**src/rtl/button_event_arbiter_pkg.sv**
```systemverilog
`default_nettype none
// ============================================================================
//  Module      : button_event_pkg
//  Description : Shared types and parameter-derived helper constants for the
//                button event arbiter and its sample tick generator.
//                evt_t    - event record {id, rising} as seen by consumers.
//                tick_max - last value of the sample tick counter.
//                tick_w   - width of the sample tick counter.
//                stab_w   - width of a per-channel stability counter.
//                id_w     - width of a channel index.
//  Revision    : 1.0 - initial release
// ============================================================================
package button_event_pkg;

    // Widest channel index supported by the event record.
    localparam int c_ID_W_MAX = 8;

    // rising = 1 for a press (0->1), 0 for a release (1->0).
    typedef struct packed {
        logic [c_ID_W_MAX-1:0] id;
        logic                  rising;
    } evt_t;

    function automatic int tick_max(input int clk_rate, input int sample_rate);
        return (clk_rate / sample_rate) - 1;
    endfunction

    function automatic int tick_w(input int clk_rate, input int sample_rate);
        return $clog2(tick_max(clk_rate, sample_rate) + 1);
    endfunction

    function automatic int stab_w(input int stable_samples);
        return $clog2(stable_samples);
    endfunction

    function automatic int id_w(input int num_buttons);
        return $clog2(num_buttons);
    endfunction

endpackage
`default_nettype wire

```
**src/rtl/button_event_arbiter_sample_tick_gen.sv**
```systemverilog
`default_nettype none
// ============================================================================
//  Module      : sample_tick_gen
//  Description : Free-running divider producing a one-cycle tick at
//                SampleRate from a ClkRate clock. The counter runs
//                0..TickMax and tick_o is high while it sits at TickMax.
//  Ports       : clk_i  - clock
//                rst_i  - synchronous active-high reset
//                tick_o - one-cycle sample strobe
//  Revision    : 1.0 - initial release
// ============================================================================
module sample_tick_gen
    import button_event_pkg::*;
#(
    parameter int ClkRate    = 100_000_000,
    parameter int SampleRate = 1_000
) (
    input  logic clk_i,
    input  logic rst_i,
    output logic tick_o
);

    localparam int                  c_TICK_MAX  = tick_max(ClkRate, SampleRate);
    localparam int                  c_TICK_W    = tick_w(ClkRate, SampleRate);
    localparam logic [c_TICK_W-1:0] c_TICK_LAST = c_TICK_W'(c_TICK_MAX);

    logic [c_TICK_W-1:0] r_cnt;
    logic                w_wrap;

    assign w_wrap = (r_cnt == c_TICK_LAST);

    always_ff @(posedge clk_i) begin
        if (rst_i) begin
            r_cnt <= '0;
        end else if (w_wrap) begin
            r_cnt <= '0;
        end else begin
            r_cnt <= r_cnt + 1'b1;
        end
    end

    assign tick_o = w_wrap;

endmodule
`default_nettype wire

```
**src/rtl/button_event_arbiter.sv**
```systemverilog
`default_nettype none
// ============================================================================
//  Module      : button_event_arbiter
//  Description : Debounces NumButtons raw switches and serialises their
//                press/release events onto one valid/ready stream through a
//                round-robin arbiter feeding a single output register.
//  Ports       : clk_i       - clock
//                rst_i       - synchronous active-high reset
//                sw_i        - raw asynchronous switch inputs
//                level_o     - debounced level per channel
//                evt_valid_o - event available
//                evt_ready_i - consumer accepts event
//                evt_id_o    - channel index of event
//                evt_edge_o  - 1 = press, 0 = release
//                overflow_o  - sticky: an unconsumed pending event was lost
//                clear_ovf_i - clears overflow_o
//  Revision    : 1.0 - initial release
// ============================================================================
module button_event_arbiter
    import button_event_pkg::*;
#(
    parameter int NumButtons    = 4,
    parameter int ClkRate       = 100_000_000,
    parameter int SampleRate    = 1_000,
    parameter int StableSamples = 8
) (
    input  logic                          clk_i,
    input  logic                          rst_i,
    input  logic [NumButtons-1:0]         sw_i,
    output logic [NumButtons-1:0]         level_o,
    output logic                          evt_valid_o,
    input  logic                          evt_ready_i,
    output logic [$clog2(NumButtons)-1:0] evt_id_o,
    output logic                          evt_edge_o,
    output logic                          overflow_o,
    input  logic                          clear_ovf_i
);

    localparam int                  c_ID_W      = id_w(NumButtons);
    localparam int                  c_STAB_W    = stab_w(StableSamples);
    localparam logic [c_STAB_W-1:0] c_STAB_LAST = c_STAB_W'(StableSamples - 1);
    localparam logic [c_ID_W-1:0]   c_ID_LAST   = c_ID_W'(NumButtons - 1);

    // ------------------------------------------------------------------
    // Two-flop synchroniser; r_sync2 is the only copy the debouncer sees.
    // ------------------------------------------------------------------
    logic [NumButtons-1:0] r_sync1;
    logic [NumButtons-1:0] r_sync2;

    always_ff @(posedge clk_i) begin
        if (rst_i) begin
            r_sync1 <= '0;
            r_sync2 <= '0;
        end else begin
            r_sync1 <= sw_i;
            r_sync2 <= r_sync1;
        end
    end

    logic w_tick;

    sample_tick_gen #(
        .ClkRate    (ClkRate),
        .SampleRate (SampleRate)
    ) u_tick (
        .clk_i  (clk_i),
        .rst_i  (rst_i),
        .tick_o (w_tick)
    );

    // ------------------------------------------------------------------
    // Per-channel debounce and one-deep pending slot
    // ------------------------------------------------------------------
    logic [NumButtons-1:0] w_level;
    logic [NumButtons-1:0] w_pend;
    logic [NumButtons-1:0] w_pend_edge;
    logic [NumButtons-1:0] w_overwrite;
    logic [NumButtons-1:0] w_grant_vec;

    for (genvar gi = 0; gi < NumButtons; gi++) begin : g_chan
        logic                r_level;
        logic [c_STAB_W-1:0] r_stab;
        logic                r_pend;
        logic                r_pend_edge;
        logic                w_accept;

        assign w_accept = w_tick && (r_sync2[gi] != r_level) && (r_stab == c_STAB_LAST);

        always_ff @(posedge clk_i) begin
            if (rst_i) begin
                r_level     <= 1'b0;
                r_stab      <= '0;
                r_pend      <= 1'b0;
                r_pend_edge <= 1'b0;
            end else begin
                if (w_tick) begin
                    if (r_sync2[gi] == r_level) begin
                        r_stab <= '0;
                    end else if (r_stab == c_STAB_LAST) begin
                        r_level <= r_sync2[gi];
                        r_stab  <= '0;
                    end else begin
                        r_stab <= r_stab + 1'b1;
                    end
                end
                // A fresh acceptance outranks a same-cycle grant: the grant
                // has already taken the old edge, the new one stays pending.
                if (w_accept) begin
                    r_pend      <= 1'b1;
                    r_pend_edge <= r_sync2[gi];
                end else if (w_grant_vec[gi]) begin
                    r_pend <= 1'b0;
                end
            end
        end

        assign w_level[gi]     = r_level;
        assign w_pend[gi]      = r_pend;
        assign w_pend_edge[gi] = r_pend_edge;
        assign w_overwrite[gi] = w_accept && r_pend && !w_grant_vec[gi];
    end

    // ------------------------------------------------------------------
    // Round-robin arbiter into the single output register
    // ------------------------------------------------------------------
    logic              r_valid;
    logic [c_ID_W-1:0] r_id;
    logic              r_edge;
    logic [c_ID_W-1:0] r_ptr;
    logic              r_ovf;

    logic              w_load;
    logic              w_found;
    logic [c_ID_W-1:0] w_grant_idx;
    logic              w_grant_edge;
    logic [c_ID_W-1:0] w_next_ptr;
    logic [c_ID_W-1:0] w_try_idx;
    int                w_try;

    // The register can take a new event when empty or emptying this cycle.
    assign w_load = !r_valid || evt_ready_i;

    always_comb begin
        w_found      = 1'b0;
        w_grant_idx  = '0;
        w_grant_edge = 1'b0;
        w_grant_vec  = '0;
        w_try        = 0;
        w_try_idx    = '0;
        for (int k = 0; k < NumButtons; k++) begin
            w_try = int'(r_ptr) + k;
            if (w_try >= NumButtons) begin
                w_try = w_try - NumButtons;
            end
            w_try_idx = c_ID_W'(w_try);
            if (w_load && !w_found && w_pend[w_try_idx]) begin
                w_found                = 1'b1;
                w_grant_idx            = w_try_idx;
                w_grant_edge           = w_pend_edge[w_try_idx];
                w_grant_vec[w_try_idx] = 1'b1;
            end
        end
    end

    assign w_next_ptr = (w_grant_idx == c_ID_LAST) ? '0 : w_grant_idx + 1'b1;

    always_ff @(posedge clk_i) begin
        if (rst_i) begin
            r_valid <= 1'b0;
            r_id    <= '0;
            r_edge  <= 1'b0;
            r_ptr   <= '0;
        end else if (w_load) begin
            if (w_found) begin
                r_valid <= 1'b1;
                r_id    <= w_grant_idx;
                r_edge  <= w_grant_edge;
                r_ptr   <= w_next_ptr;
            end else begin
                r_valid <= 1'b0;
            end
        end
    end

    // Set has priority over clear so a loss in the clearing cycle survives.
    always_ff @(posedge clk_i) begin
        if (rst_i) begin
            r_ovf <= 1'b0;
        end else if (|w_overwrite) begin
            r_ovf <= 1'b1;
        end else if (clear_ovf_i) begin
            r_ovf <= 1'b0;
        end
    end

    assign level_o     = w_level;
    assign evt_valid_o = r_valid;
    assign evt_id_o    = r_id;
    assign evt_edge_o  = r_edge;
    assign overflow_o  = r_ovf;

endmodule
`default_nettype wire
```
**config.mk**
```make
export PLATFORM = ihp-sg13g2
export DESIGN_NAME = button_event_arbiter
export DESIGN_NICKNAME = d
export VERILOG_FILES = /design/src/rtl/button_event_arbiter_pkg.sv /design/src/rtl/button_event_arbiter_sample_tick_gen.sv /design/src/rtl/button_event_arbiter.sv
export SDC_FILE = /design/constraint.sdc
export NUM_CORES = 1
export LEC_CHECK = 0
export BUFFER_PORTS_ARGS = -buffer_cell sg13g2_buf_4
export CAP_MARGIN = 20
export CORE_MARGIN = 20
export CORE_UTILIZATION = 45
export CTS_CLUSTER_SIZE = 8
export DETAILED_ROUTE_END_ITERATION = 12
export SETUP_SLACK_MARGIN = 0.2
export SLEW_MARGIN = 15
export SYNTH_ARGS = -nofsm -noshare
export SYNTH_HDL_FRONTEND = slang
export SYNTH_SLANG_ARGS = --single-unit
```
**constraint.sdc**
```tcl
create_clock -name clk_i -period 1.9 [get_ports clk_i]
set_clock_uncertainty 0.1 [all_clocks]
set_input_delay 0.19 -clock clk_i [delete_from_list [all_inputs] [get_ports clk_i]]
set_output_delay 0.19 -clock clk_i [all_outputs]
set_load 0.02 [all_outputs]
```
==> metrics.txt, run 1 <==
status finished, final reports clean; setup tns final 0 ps; Initial DRT Pass Iterations 4; setup violators final 0; Resize count post-CTS 0; Layout Cells excl Fill 404; DR WL/cell 18.9 um; global placer's final weighted congestion 0.484; Die W 146 um; f_max 0.644 GHz; CTS tree built; number of synthesized register bits 52; max-fanout violation count 0; Setup crit end kind flop; clk root buf buf_4; Final Cycle Share 0.818; CP max-delay cell dfrbpq_1; Metal2 wire length 4090 um; Clock Path Buffers 2; initial antenna violation count 0; cells along the critical path nand4_1 > nor4_2 > nand2_2 > buf_1 > nor3_2 > a221oi_1 > a21oi_1; clock latency on the worst-skew pair 240 ps; Slew @ Worst Pin 246 ps; HPWL after DPL 5840 um; GRT Overall Usage 0.0521; vias per cell 5.52; tap cell count 0; Yosys cell types 31; starting DRC count in detailed routing 101; DRC Markers 0; CP Data Required Time 1910 ps; Mapped Area 5060 sq um; Crit Path Category reg -> reg; average cell area after synthesis 16.1 sq um; Power Density 334 nW/um^2; ANT nets after route 0; DIE HEIGHT 146 um; H-tree levels 3; CTS buffer count 9; Hold Vio Cnt, Final 0; clock transition at the registers of the reported paths 50 ps; Power, Total 0.00197 W; DR vias 2231; Max FO, Critical Path 8; largest net degree at the start of global routing 9; critical path's largest stage delay 230 ps; Cells after Synth 315; Post-CTS Setup Inserts 0; max cap viols 0; placed cell count 387; CP arrival 1560 ps; Min-Delay Path Class in -> reg; core box area 10800 sq um; overall routed net length 7620 um; max-slew violation count 0; Metal3 WL post-DR 3350 um; diode count 0; Tmin final 1550 ps; maximum vdd drop 0.00429 V; CP Buf/Inv Count 1; Die Area 21300 sq um; CP delay by family, top simple AND/OR/NAND/NOR gates; # port buffers 16; first-pass GRT wire length 12700 um; most frequent cells in the layout dfrbpq_1, tiehi, nor2_1, a21oi_1, buf_4; unrepaired setup endpoints after global routing no; Pleak 327 nW; worst rel slew slack 0.902; CTS Sinks 52; share of cells above drive strength 1 0.0817; post-synthesis sequential area ratio 0.504; warnings from Yosys 1; Starting Density 0.469; Nets 410; Area Growth Syn to Fin 16.8%; Routed Metal4 length 174 um; # IOs 17; total congestion overflow 0; Critical Path Start Type flop; FP Rows 27; number of global-route vias before repair 2228
## state kept, by name, indices dropped and copies added (netlist names), 2 cells and up
signal / cells
u_tick.r_cnt: 17
g_chan.r_stab: 12
g_chan.r_level: 4
g_chan.r_pend: 4
r_sync1: 4
r_sync2: 4
evt_id_o: 2
r_ptr: 2
## cell usage after synthesis, drive strengths merged
cell / instances / share of area
dfrbpq: 52 / 0.50
nor2: 47 / 0.070
a21oi: 40 / 0.072
o21ai: 21 / 0.038
nor2b: 19 / 0.034
buf: 18 / 0.028
nand2: 18 / 0.027
inv: 15 / 0.016
xnor2: 13 / 0.037
nor3: 9 / 0.019
nand4: 8 / 0.017
xor2: 8 / 0.023
nand2b: 6 / 0.011
nand3: 6 / 0.011
nand3b: 6 / 0.015
or2: 6 / 0.011
a221oi: 5 / 0.014
mux2: 4 / 0.014
and2: 3 / 0.0054
and4: 3 / 0.0086
nor4: 3 / 0.011
a22oi: 2 / 0.0043
mux4: 1 / 0.0075
or3: 1 / 0.0025
tiehi: 1 / 0.0014
## metal layers
| metal | global-route usage | vias up | part of all wire |
|---|---|---|---|
| Metal1 | - | 1231 | - |
| Metal2 | 0.131 | 955 | 0.54 |
| Metal3 | 0.0833 | 43 | 0.44 |
| Metal4 | 0 | 2 | 0.023 |
| Metal5 | 0 | - | 0.00039 |
## report_power, final
group          switching (W)  internal (W)
clock               0.000244      0.000181
sequential        0.00000507       0.00149
combinational      0.0000305     0.0000217
## layout make-up
type                            instances  area, sq um
Clock buffer                            9          131
Fill cell                             610         4870
Timing Repair Buffer                   43          464
Sequential cell                        52         2550
Inverter                               15         81.6
Clock inverter                          4         21.8
Multi-Input combinational cell        229         2280
Tie cell                               52          377
## metrics by stage
stage               worst slack (ps)  area (sq um)  hold slack [ps]  utilization
finish                           346          5910              110        0.548
global route                     214          5910             92.9        0.548
CTS                              337          5910              101        0.548
detailed placement               347          5690              152        0.528
global placement                 414          5690              151        0.528
floorplan                        467          5430              146            -
## kinds of logic (layout without fill, tap and decap cells)
kind of cell	Yosys count	count (layout)	synth area share
AND/OR/NAND/NOR	135	135	0.241
buffers and inverters	33	71	0.0438
XOR/XNOR	21	21	0.0603
multiplexers	5	5	0.0219
flip-flops	52	52	0.504
other	1	52	0.00143
AO/OA/AOI/OAI	68	68	0.128
## worst paths after layout
path,depth (start not counted),from,slack (ps),to
setup reg to reg,7,u_tick.r_cnt[0],350,overflow_o
hold reg to reg,1,r_sync1[1],160,r_sync2[1]
hold / removal,4,clear_ovf_i,110,overflow_o
setup / recovery,7,u_tick.r_cnt[0],350,overflow_o
## tightest hold or removal path, stage by stage
cell      delay [ps]
buf_4             60
nor2b_1           30
a221oi_1          60
a21oi_1           70
## what timing repair did
| action | 4_1_cts | 5_1_grt |
|---|---|---|
| hold buffers | 4 | 0 |
| hold endpoints to repair | 4 | 0 |
| setup endpoints to repair | 0 | 0 |
(Power assumes the default switching activity.)
==> run 2, diff against run 1 <==
--- a/config.mk
+++ b/config.mk
@@ -5,6 +5,7 @@
 export SDC_FILE = /design/constraint.sdc
 export NUM_CORES = 1
 export LEC_CHECK = 0
+export ABC_AREA = 1
 export BUFFER_PORTS_ARGS = -buffer_cell sg13g2_buf_4
 export CAP_MARGIN = 20
 export CORE_MARGIN = 20
==> constraint.sdc (replaced) <==
create_clock -name clk_i -period 1.45 [get_ports clk_i]
set_clock_uncertainty 0.1 [all_clocks]
set_input_delay 0.145 -clock clk_i [delete_from_list [all_inputs] [get_ports clk_i]]
set_output_delay 0.145 -clock clk_i [all_outputs]
set_load 0.02 [all_outputs]
==> run 2 against run 1 <==
Net effect:
- the run now ends with negative setup slack unresolved
- sequential share of layout area fell by 8.1 points
- critical path depth is 11 higher
- global-route usage increased by 1.2 points
- flip-flop and latch count unchanged
- combinational power grew to 27 times the previous value
- die area is 1.2% lower
- synthesized cell count is 8.6% higher
- non-clock buffer count grew 118
- sequential power rose by 39%
- register-to-register slack worse by 560 ps
- critical path type unchanged
- highest routed layer is now Metal4
==> metrics.txt, run 2 <==
status complete, but fails checks; failing checks negative setup slack; average cell area after synthesis 14.5 sq um; DRC Markers 0; CTS tree built; unrepaired setup endpoints after global routing yes; CTS Sinks 52; # port buffers 16; capturing point of the worst reg2reg path u_tick.r_cnt[4]; diode count 0; Critical Path Start Type flop; GRT busiest layer Metal2; most frequent cells in the layout buf_1, tiehi, dfrbpq_1, inv_1, nand2_1; CP arrival 1650 ps; critical path's largest stage delay 200 ps; starting DRC count in detailed routing 144; DR WL/cell 18.7 um; DIE HEIGHT 145 um; Synth top cells by count dfrbpq_1, nand2_1, inv_1; ANT nets after route 0; core box area 10700 sq um; Final Cycle Share 1.15; CTS buffer count 9; Metal2 usage 0.173; Die W 145 um; Pleak 254 nW; Main synth FF type dfrbpq_1; Mapped Area 4980 sq um; Hold Vio Cnt, Final 0; CP Buf/Inv Count 13; Crit Path Category reg -> reg; Initial DRT Pass Iterations 4; # IOs 17; grt Metal3 use 0.0941; Nets 562; Top reg by flops u_tick.r_cnt; vias per cell 5.04; Die Area 21100 sq um; GRT Overall Usage 0.0643; largest registers u_tick.r_cnt x17, g_chan.r_stab x12; Metal4 Use GR 0; f_max 0.602 GHz; CP Data Required Time 1440 ps; reg-to-reg slack, setup -210 ps; DR vias 2805; Clock Path Buffers 2; max cap viols 0; initial antenna violation count 0; setup violators final 37; worst reg-to-reg path cell count 18; first-pass GRT wire length 15900 um; Area Growth Syn to Fin 46.9%; final core occ 0.684; FP Rows 27; largest net degree at the start of global routing 9; worst rel slew slack 0.917; share of cells above drive strength 1 0.295; worst r2r src u_tick.r_cnt[0]; share of the synthesized area in the top cell type 0.512; most common cell after layout, fill and taps aside buf_1; worst hold endpoint r_sync2[0]; maximum vdd drop 0.00805 V; cells along the critical path nand2_2 > nor2b_2 > nand2_2 > buf_1 > buf_1 > buf_1 > buf_1 > buf_1 > buf_1 > buf_1 > buf_1 > buf_1 > buf_1 > buf_1 > buf_1 > inv_2 > nor2_2 > nor3_1; number of synthesized register bits 52; max-slew violation count 0; tap cell count 0; Max FO, Critical Path 2; Hold Startpoint r_sync1[0]; Power, Total 0.00406 W; Worst Hold Path Cells 1; post-synthesis sequential area ratio 0.512; H-tree levels 3; final setup margin -210 ps; clock latency on the worst-skew pair 240 ps; max-fanout violation count 0; warnings from Yosys 1; CP delay by family, top buffers and inverters; Synth area leader dfrbpq_1; number of global-route vias before repair 2689; global placer's final weighted congestion 0.498; Cells after Synth 342; HPWL after DPL 6330 um; CP max-delay cell dfrbpq_2; Yosys cell types 25; clock transition at the registers of the reported paths 60 ps; Power Density 555 nW/um^2; overall routed net length 10400 um; ranking of synthesized cells by area dfrbpq_1, nand2_1, nor2_1; Min-Delay Path Class reg -> reg; setup tns final -2760 ps; Slew @ Worst Pin 208 ps; clk root buf buf_4; Setup crit end kind flop; Worst path most repeated cell buf_1; Starting Density 0.466; Tmin final 1660 ps; max reg flops 17; total congestion overflow 0
-- run 2: changes by cell type after synthesis, sizes merged, moves of 4 or more --
cell    change
a21oi      -13
a221oi      -5
buf         -7
inv        +33
mux2        -4
nand2      +46
nand3       +9
nand3b      -6
nor2        -5
nor3        +6
or2         -6
xnor2      -11
-- run 2: worst max path at each step --
stage / start / endpoint / cells past startpoint
after floorplan: u_tick.r_cnt[0] / u_tick.r_cnt[14] / 14
after global placement: r_ptr[0] / overflow_o / 16
after detailed placement: r_ptr[0] / overflow_o / 16
after CTS: r_ptr[0] / overflow_o / 17
after global routing: u_tick.r_cnt[0] / u_tick.r_cnt[4] / 18
final: u_tick.r_cnt[0] / u_tick.r_cnt[4] / 18
-- run 2: final cells by class --
| cell class | count | area [sq um] |
|---|---|---|
| Inverter | 48 | 310 |
| Multi-Input combinational cell | 230 | 2370 |
| Fill cell | 528 | 3370 |
| Clock inverter | 4 | 21.8 |
| Timing Repair Buffer | 161 | 1540 |
| Clock buffer | 9 | 131 |
| Sequential cell | 52 | 2560 |
| Tie cell | 52 | 377 |
-- run 2: per-stage QoR --
step	instance area [sq um]	hold WS [ps]	setup slack (ps)	instances
after floorplan	5380	135	66.6	393
after global routing	7310	163	-309	556
final	7310	152	-210	556
after global placement	5930	148	-83.7	452
after CTS	6910	127	-43.7	534
after detailed placement	5930	148	-90.9	452
-- run 2: layer usage --
metal | up-vias | wire length, um
Metal4 | 0 | 602
Metal1 | 1503 | -
Metal2 | 1204 | 5700
Metal3 | 98 | 4080
Metal5 | - | 0
-- run 2: worst register-to-register path, stage delays in order, from the launching register on --
cell	delay, ps
dfrbpq_2	200
nand2_2	60
nor2b_2	80
nand2_2	90
buf_1	80
buf_1	70
buf_1	60
buf_1	60
buf_1	60
buf_1	60
buf_1	60
buf_1	60
buf_1	70
buf_1	70
buf_1	60
buf_1	70
inv_2	40
nor2_2	40
nor3_1	120
-- run 2: power breakdown --
| part | internal [W] | switching, W |
|---|---|---|
| sequential | 0.00204 | 0.0000343 |
| clock | 0.000238 | 0.000335 |
| combinational | 0.000604 | 0.000806 |
| total | 0.00288 | 0.00117 |
-- run 2: kinds of logic after synthesis --
kind of cell | Yosys count | share of synthesized area
and+or+nand+nor | 173 | 0.296
DFF | 52 | 0.512
buffers and inverters | 59 | 0.0762
xor gates and xnor gates | 7 | 0.0204
AOI/OAI and AO/OA | 50 | 0.0937
other | 1 | 0.00146
-- run 2: timing repair --
item / 4_1_cts / 5_1_grt
endpoints found under the setup margin: 43 / 44
pin swaps: 22 / 26
endpoints found under the hold margin: 8 / 0
hold buffers: 5 / 0
resized for setup: 61 / 53
setup buffers: 64 / 22
==> run 3, diff against run 2 <==
--- a/config.mk
+++ b/config.mk
@@ -8,8 +8,8 @@
 export ABC_AREA = 1
 export BUFFER_PORTS_ARGS = -buffer_cell sg13g2_buf_4
 export CAP_MARGIN = 20
-export CORE_MARGIN = 20
 export CORE_UTILIZATION = 45
+export CTS_BUF_LIST = sg13g2_buf_2 sg13g2_buf_4 sg13g2_buf_8
 export CTS_CLUSTER_SIZE = 8
 export DETAILED_ROUTE_END_ITERATION = 12
 export SETUP_SLACK_MARGIN = 0.2
==> run 3 against run 2 <==
Net effect:
- the flow still finishes with violations (negative setup slack)
- sequential share of layout area up 1.9 points
- sequential power hardly changed
- cell area shrank 5.5%
- wire length is 15% lower
- count of clock-buffer cells in the layout unchanged
- worst hold slack worse by 98 ps
- die area down 6.8%
- power is 0.64% lower
- cell count fell by 6.5%
- fmax is 3.8% higher
- non-clock buffer count down 36
- largest cell class unchanged
- largest power group unchanged
==> metrics.txt, run 3 (synthesized netlist as in run 2, its figures left out) <==
status complete, but fails checks; failing checks negative setup slack; maximum vdd drop 0.0159 V; global placer's final weighted congestion 0.465; CP Buf/Inv Count 1; GRT Overall Usage 0.0631; number of global-route vias before repair 2587; clock transition at the registers of the reported paths 50 ps; final setup margin -149 ps; Nets 526; Comb pwr share 0.352; Metal3 WL post-DR 3650 um; HPWL after DPL 6100 um; most common cell after layout, fill and taps aside buf_1; Starting Density 0.466; Reg power frac 0.513; max reg flops 17; clk root buf buf_4; Top reg by flops u_tick.r_cnt; Clock Path Buffers 2; largest net degree at the start of global routing 9; f_max 0.625 GHz; most frequent cells in the layout buf_1, tiehi, dfrbpq_1, inv_1, nand2_1; core box area 10700 sq um; max-slew violation count 0; hold_ws 54.0 ps; # IOs 17; ANT nets after route 0; vias per cell 4.93; DR top layer Metal4; share of cells above drive strength 1 0.267; DR vias 2565; Metal2 wire length 4890 um; Die W 140 um; tap cell count 0; cells along the critical path buf_8 > xor2_1 > nand2_2 > nand3_1 > nand3_1 > nor2b_2 > nor2b_2 > a21oi_2 > nand2_2 > nand3_1 > nand2_1 > nor2_1 > nor2b_1; CTS tree built; Max FO, Critical Path 7; Switching Power 0.00114 W; largest registers u_tick.r_cnt x17, g_chan.r_stab x12; number of fill cells 573; FP Rows 27; starting DRC count in detailed routing 131; Min-Delay Path Class in -> reg; CP max-delay cell dfrbpq_2; max-fanout violation count 0; setup violators final 9; H-tree levels 3; DRC Markers 0; Final Cycle Share 1.10; worst rel slew slack 0.922; first-pass GRT wire length 14300 um; Initial DRT Pass Iterations 4; Area Growth Syn to Fin 38.8%; CTS Sinks 52; clock share of power 0.135; DIE HEIGHT 140 um; sw frac 0.284; Die Area 19600 sq um; total congestion overflow 0; Slew @ Worst Pin 197 ps; DR WL/cell 16.9 um; Power Density 584 nW/um^2; Crit Path Category reg -> reg; overall routed net length 8810 um; Setup WS pre-CTS -96.3 ps; unrepaired setup endpoints after global routing yes; CTS buffer count 9; clock latency on the worst-skew pair 230 ps; Hold Vio Cnt, Final 0; Setup crit end kind flop; Worst path most repeated cell nand3_1; max cap viols 0; CP Data Required Time 1480 ps; diode count 0; initial antenna violation count 0; CP arrival 1630 ps; Routed Metal4 length 270 um; CP delay by family, top simple AND/OR/NAND/NOR gates; critical path's largest stage delay 200 ps; Critical Path Start Type flop; Pleak 268 nW; Tmin final 1600 ps; P_int 0.00289 W; # port buffers 16
## run 3: cell count changes in the layout (fill, tap and decap cells not counted), sizes merged
cell  previous run  this run
buf            165       129
## run 3: power by group through the flow
stage	Combinational, W	Clock (W)	Sequential, W
final	0.00142	0.000545	0.00207
after global routing	0.00156	0.000619	0.00207
after CTS	0.00129	0.000567	0.00207
after detailed placement	0.00110	0	0.00210
after global placement	0.00111	0	0.00209
after floorplan	0.000729	0	0.00210
## run 3: cell type report
class / instances / area (sq um) / share of cell area
sequential: 52 / 2550 / 0.370
multi-input combinational: 230 / 2320 / 0.336
timing repair buffer: 125 / 1200 / 0.174
tie: 52 / 377 / 0.0547
inverter: 48 / 299 / 0.0434
clock buffer: 9 / 131 / 0.0189
clock inverter: 4 / 21.8 / 0.00315
## run 3: layer usage
metal   global-route usage  up-vias
Metal1                   -     1429
Metal2               0.161     1081
Metal3              0.0989       55
Metal4                   0        0
Metal5                   0        -
## run 3: metrics by stage
| stage | area (sq um) | std cells | util | setup TNS [ps] | total power [W] |
|---|---|---|---|---|---|
| finish | 6910 | 520 | 0.647 | -930 | 0.00403 |
| global route | 6910 | 520 | 0.647 | -2960 | 0.00425 |
| CTS | 6670 | 507 | 0.625 | -11.1 | 0.00393 |
| detailed placement | 5940 | 456 | 0.556 | -292 | 0.00320 |
| global placement | 5940 | 456 | 0.556 | -115 | 0.00320 |
| floorplan | 5380 | 393 | - | 0 | 0.00283 |
## run 3: worst register-to-register path, stage delays in order, from the launching register on
cell and delay (ps):
dfrbpq_2 200, buf_8 90, xor2_1 170, nand2_2 90
nand3_1 90, nand3_1 190, nor2b_2 110, nor2b_2 60
a21oi_2 100, nand2_2 90, nand3_1 50, nand2_1 50
nor2_1 60, nor2b_1 30
## run 3: path summary, 6_finish.rpt
check | from | end | slack, ps | depth (start not counted)
worst max register to register | r_ptr[0] | overflow_o | -150 | 13
worst min register to register | r_sync1[2] | r_sync2[2] | 160 | 1
worst max-delay path | r_ptr[0] | overflow_o | -150 | 13
worst min-delay path | rst_i | u_tick.r_cnt[14] | 50 | 4
## run 3: what timing repair did
action / in CTS / in global routing
setup buffers: 33 / 13
setup endpoints to repair: 42 / 43
hold endpoints to repair: 8 / 0
hold buffers: 5 / 0
resized for setup: 60 / 30
pin swaps: 24 / 21
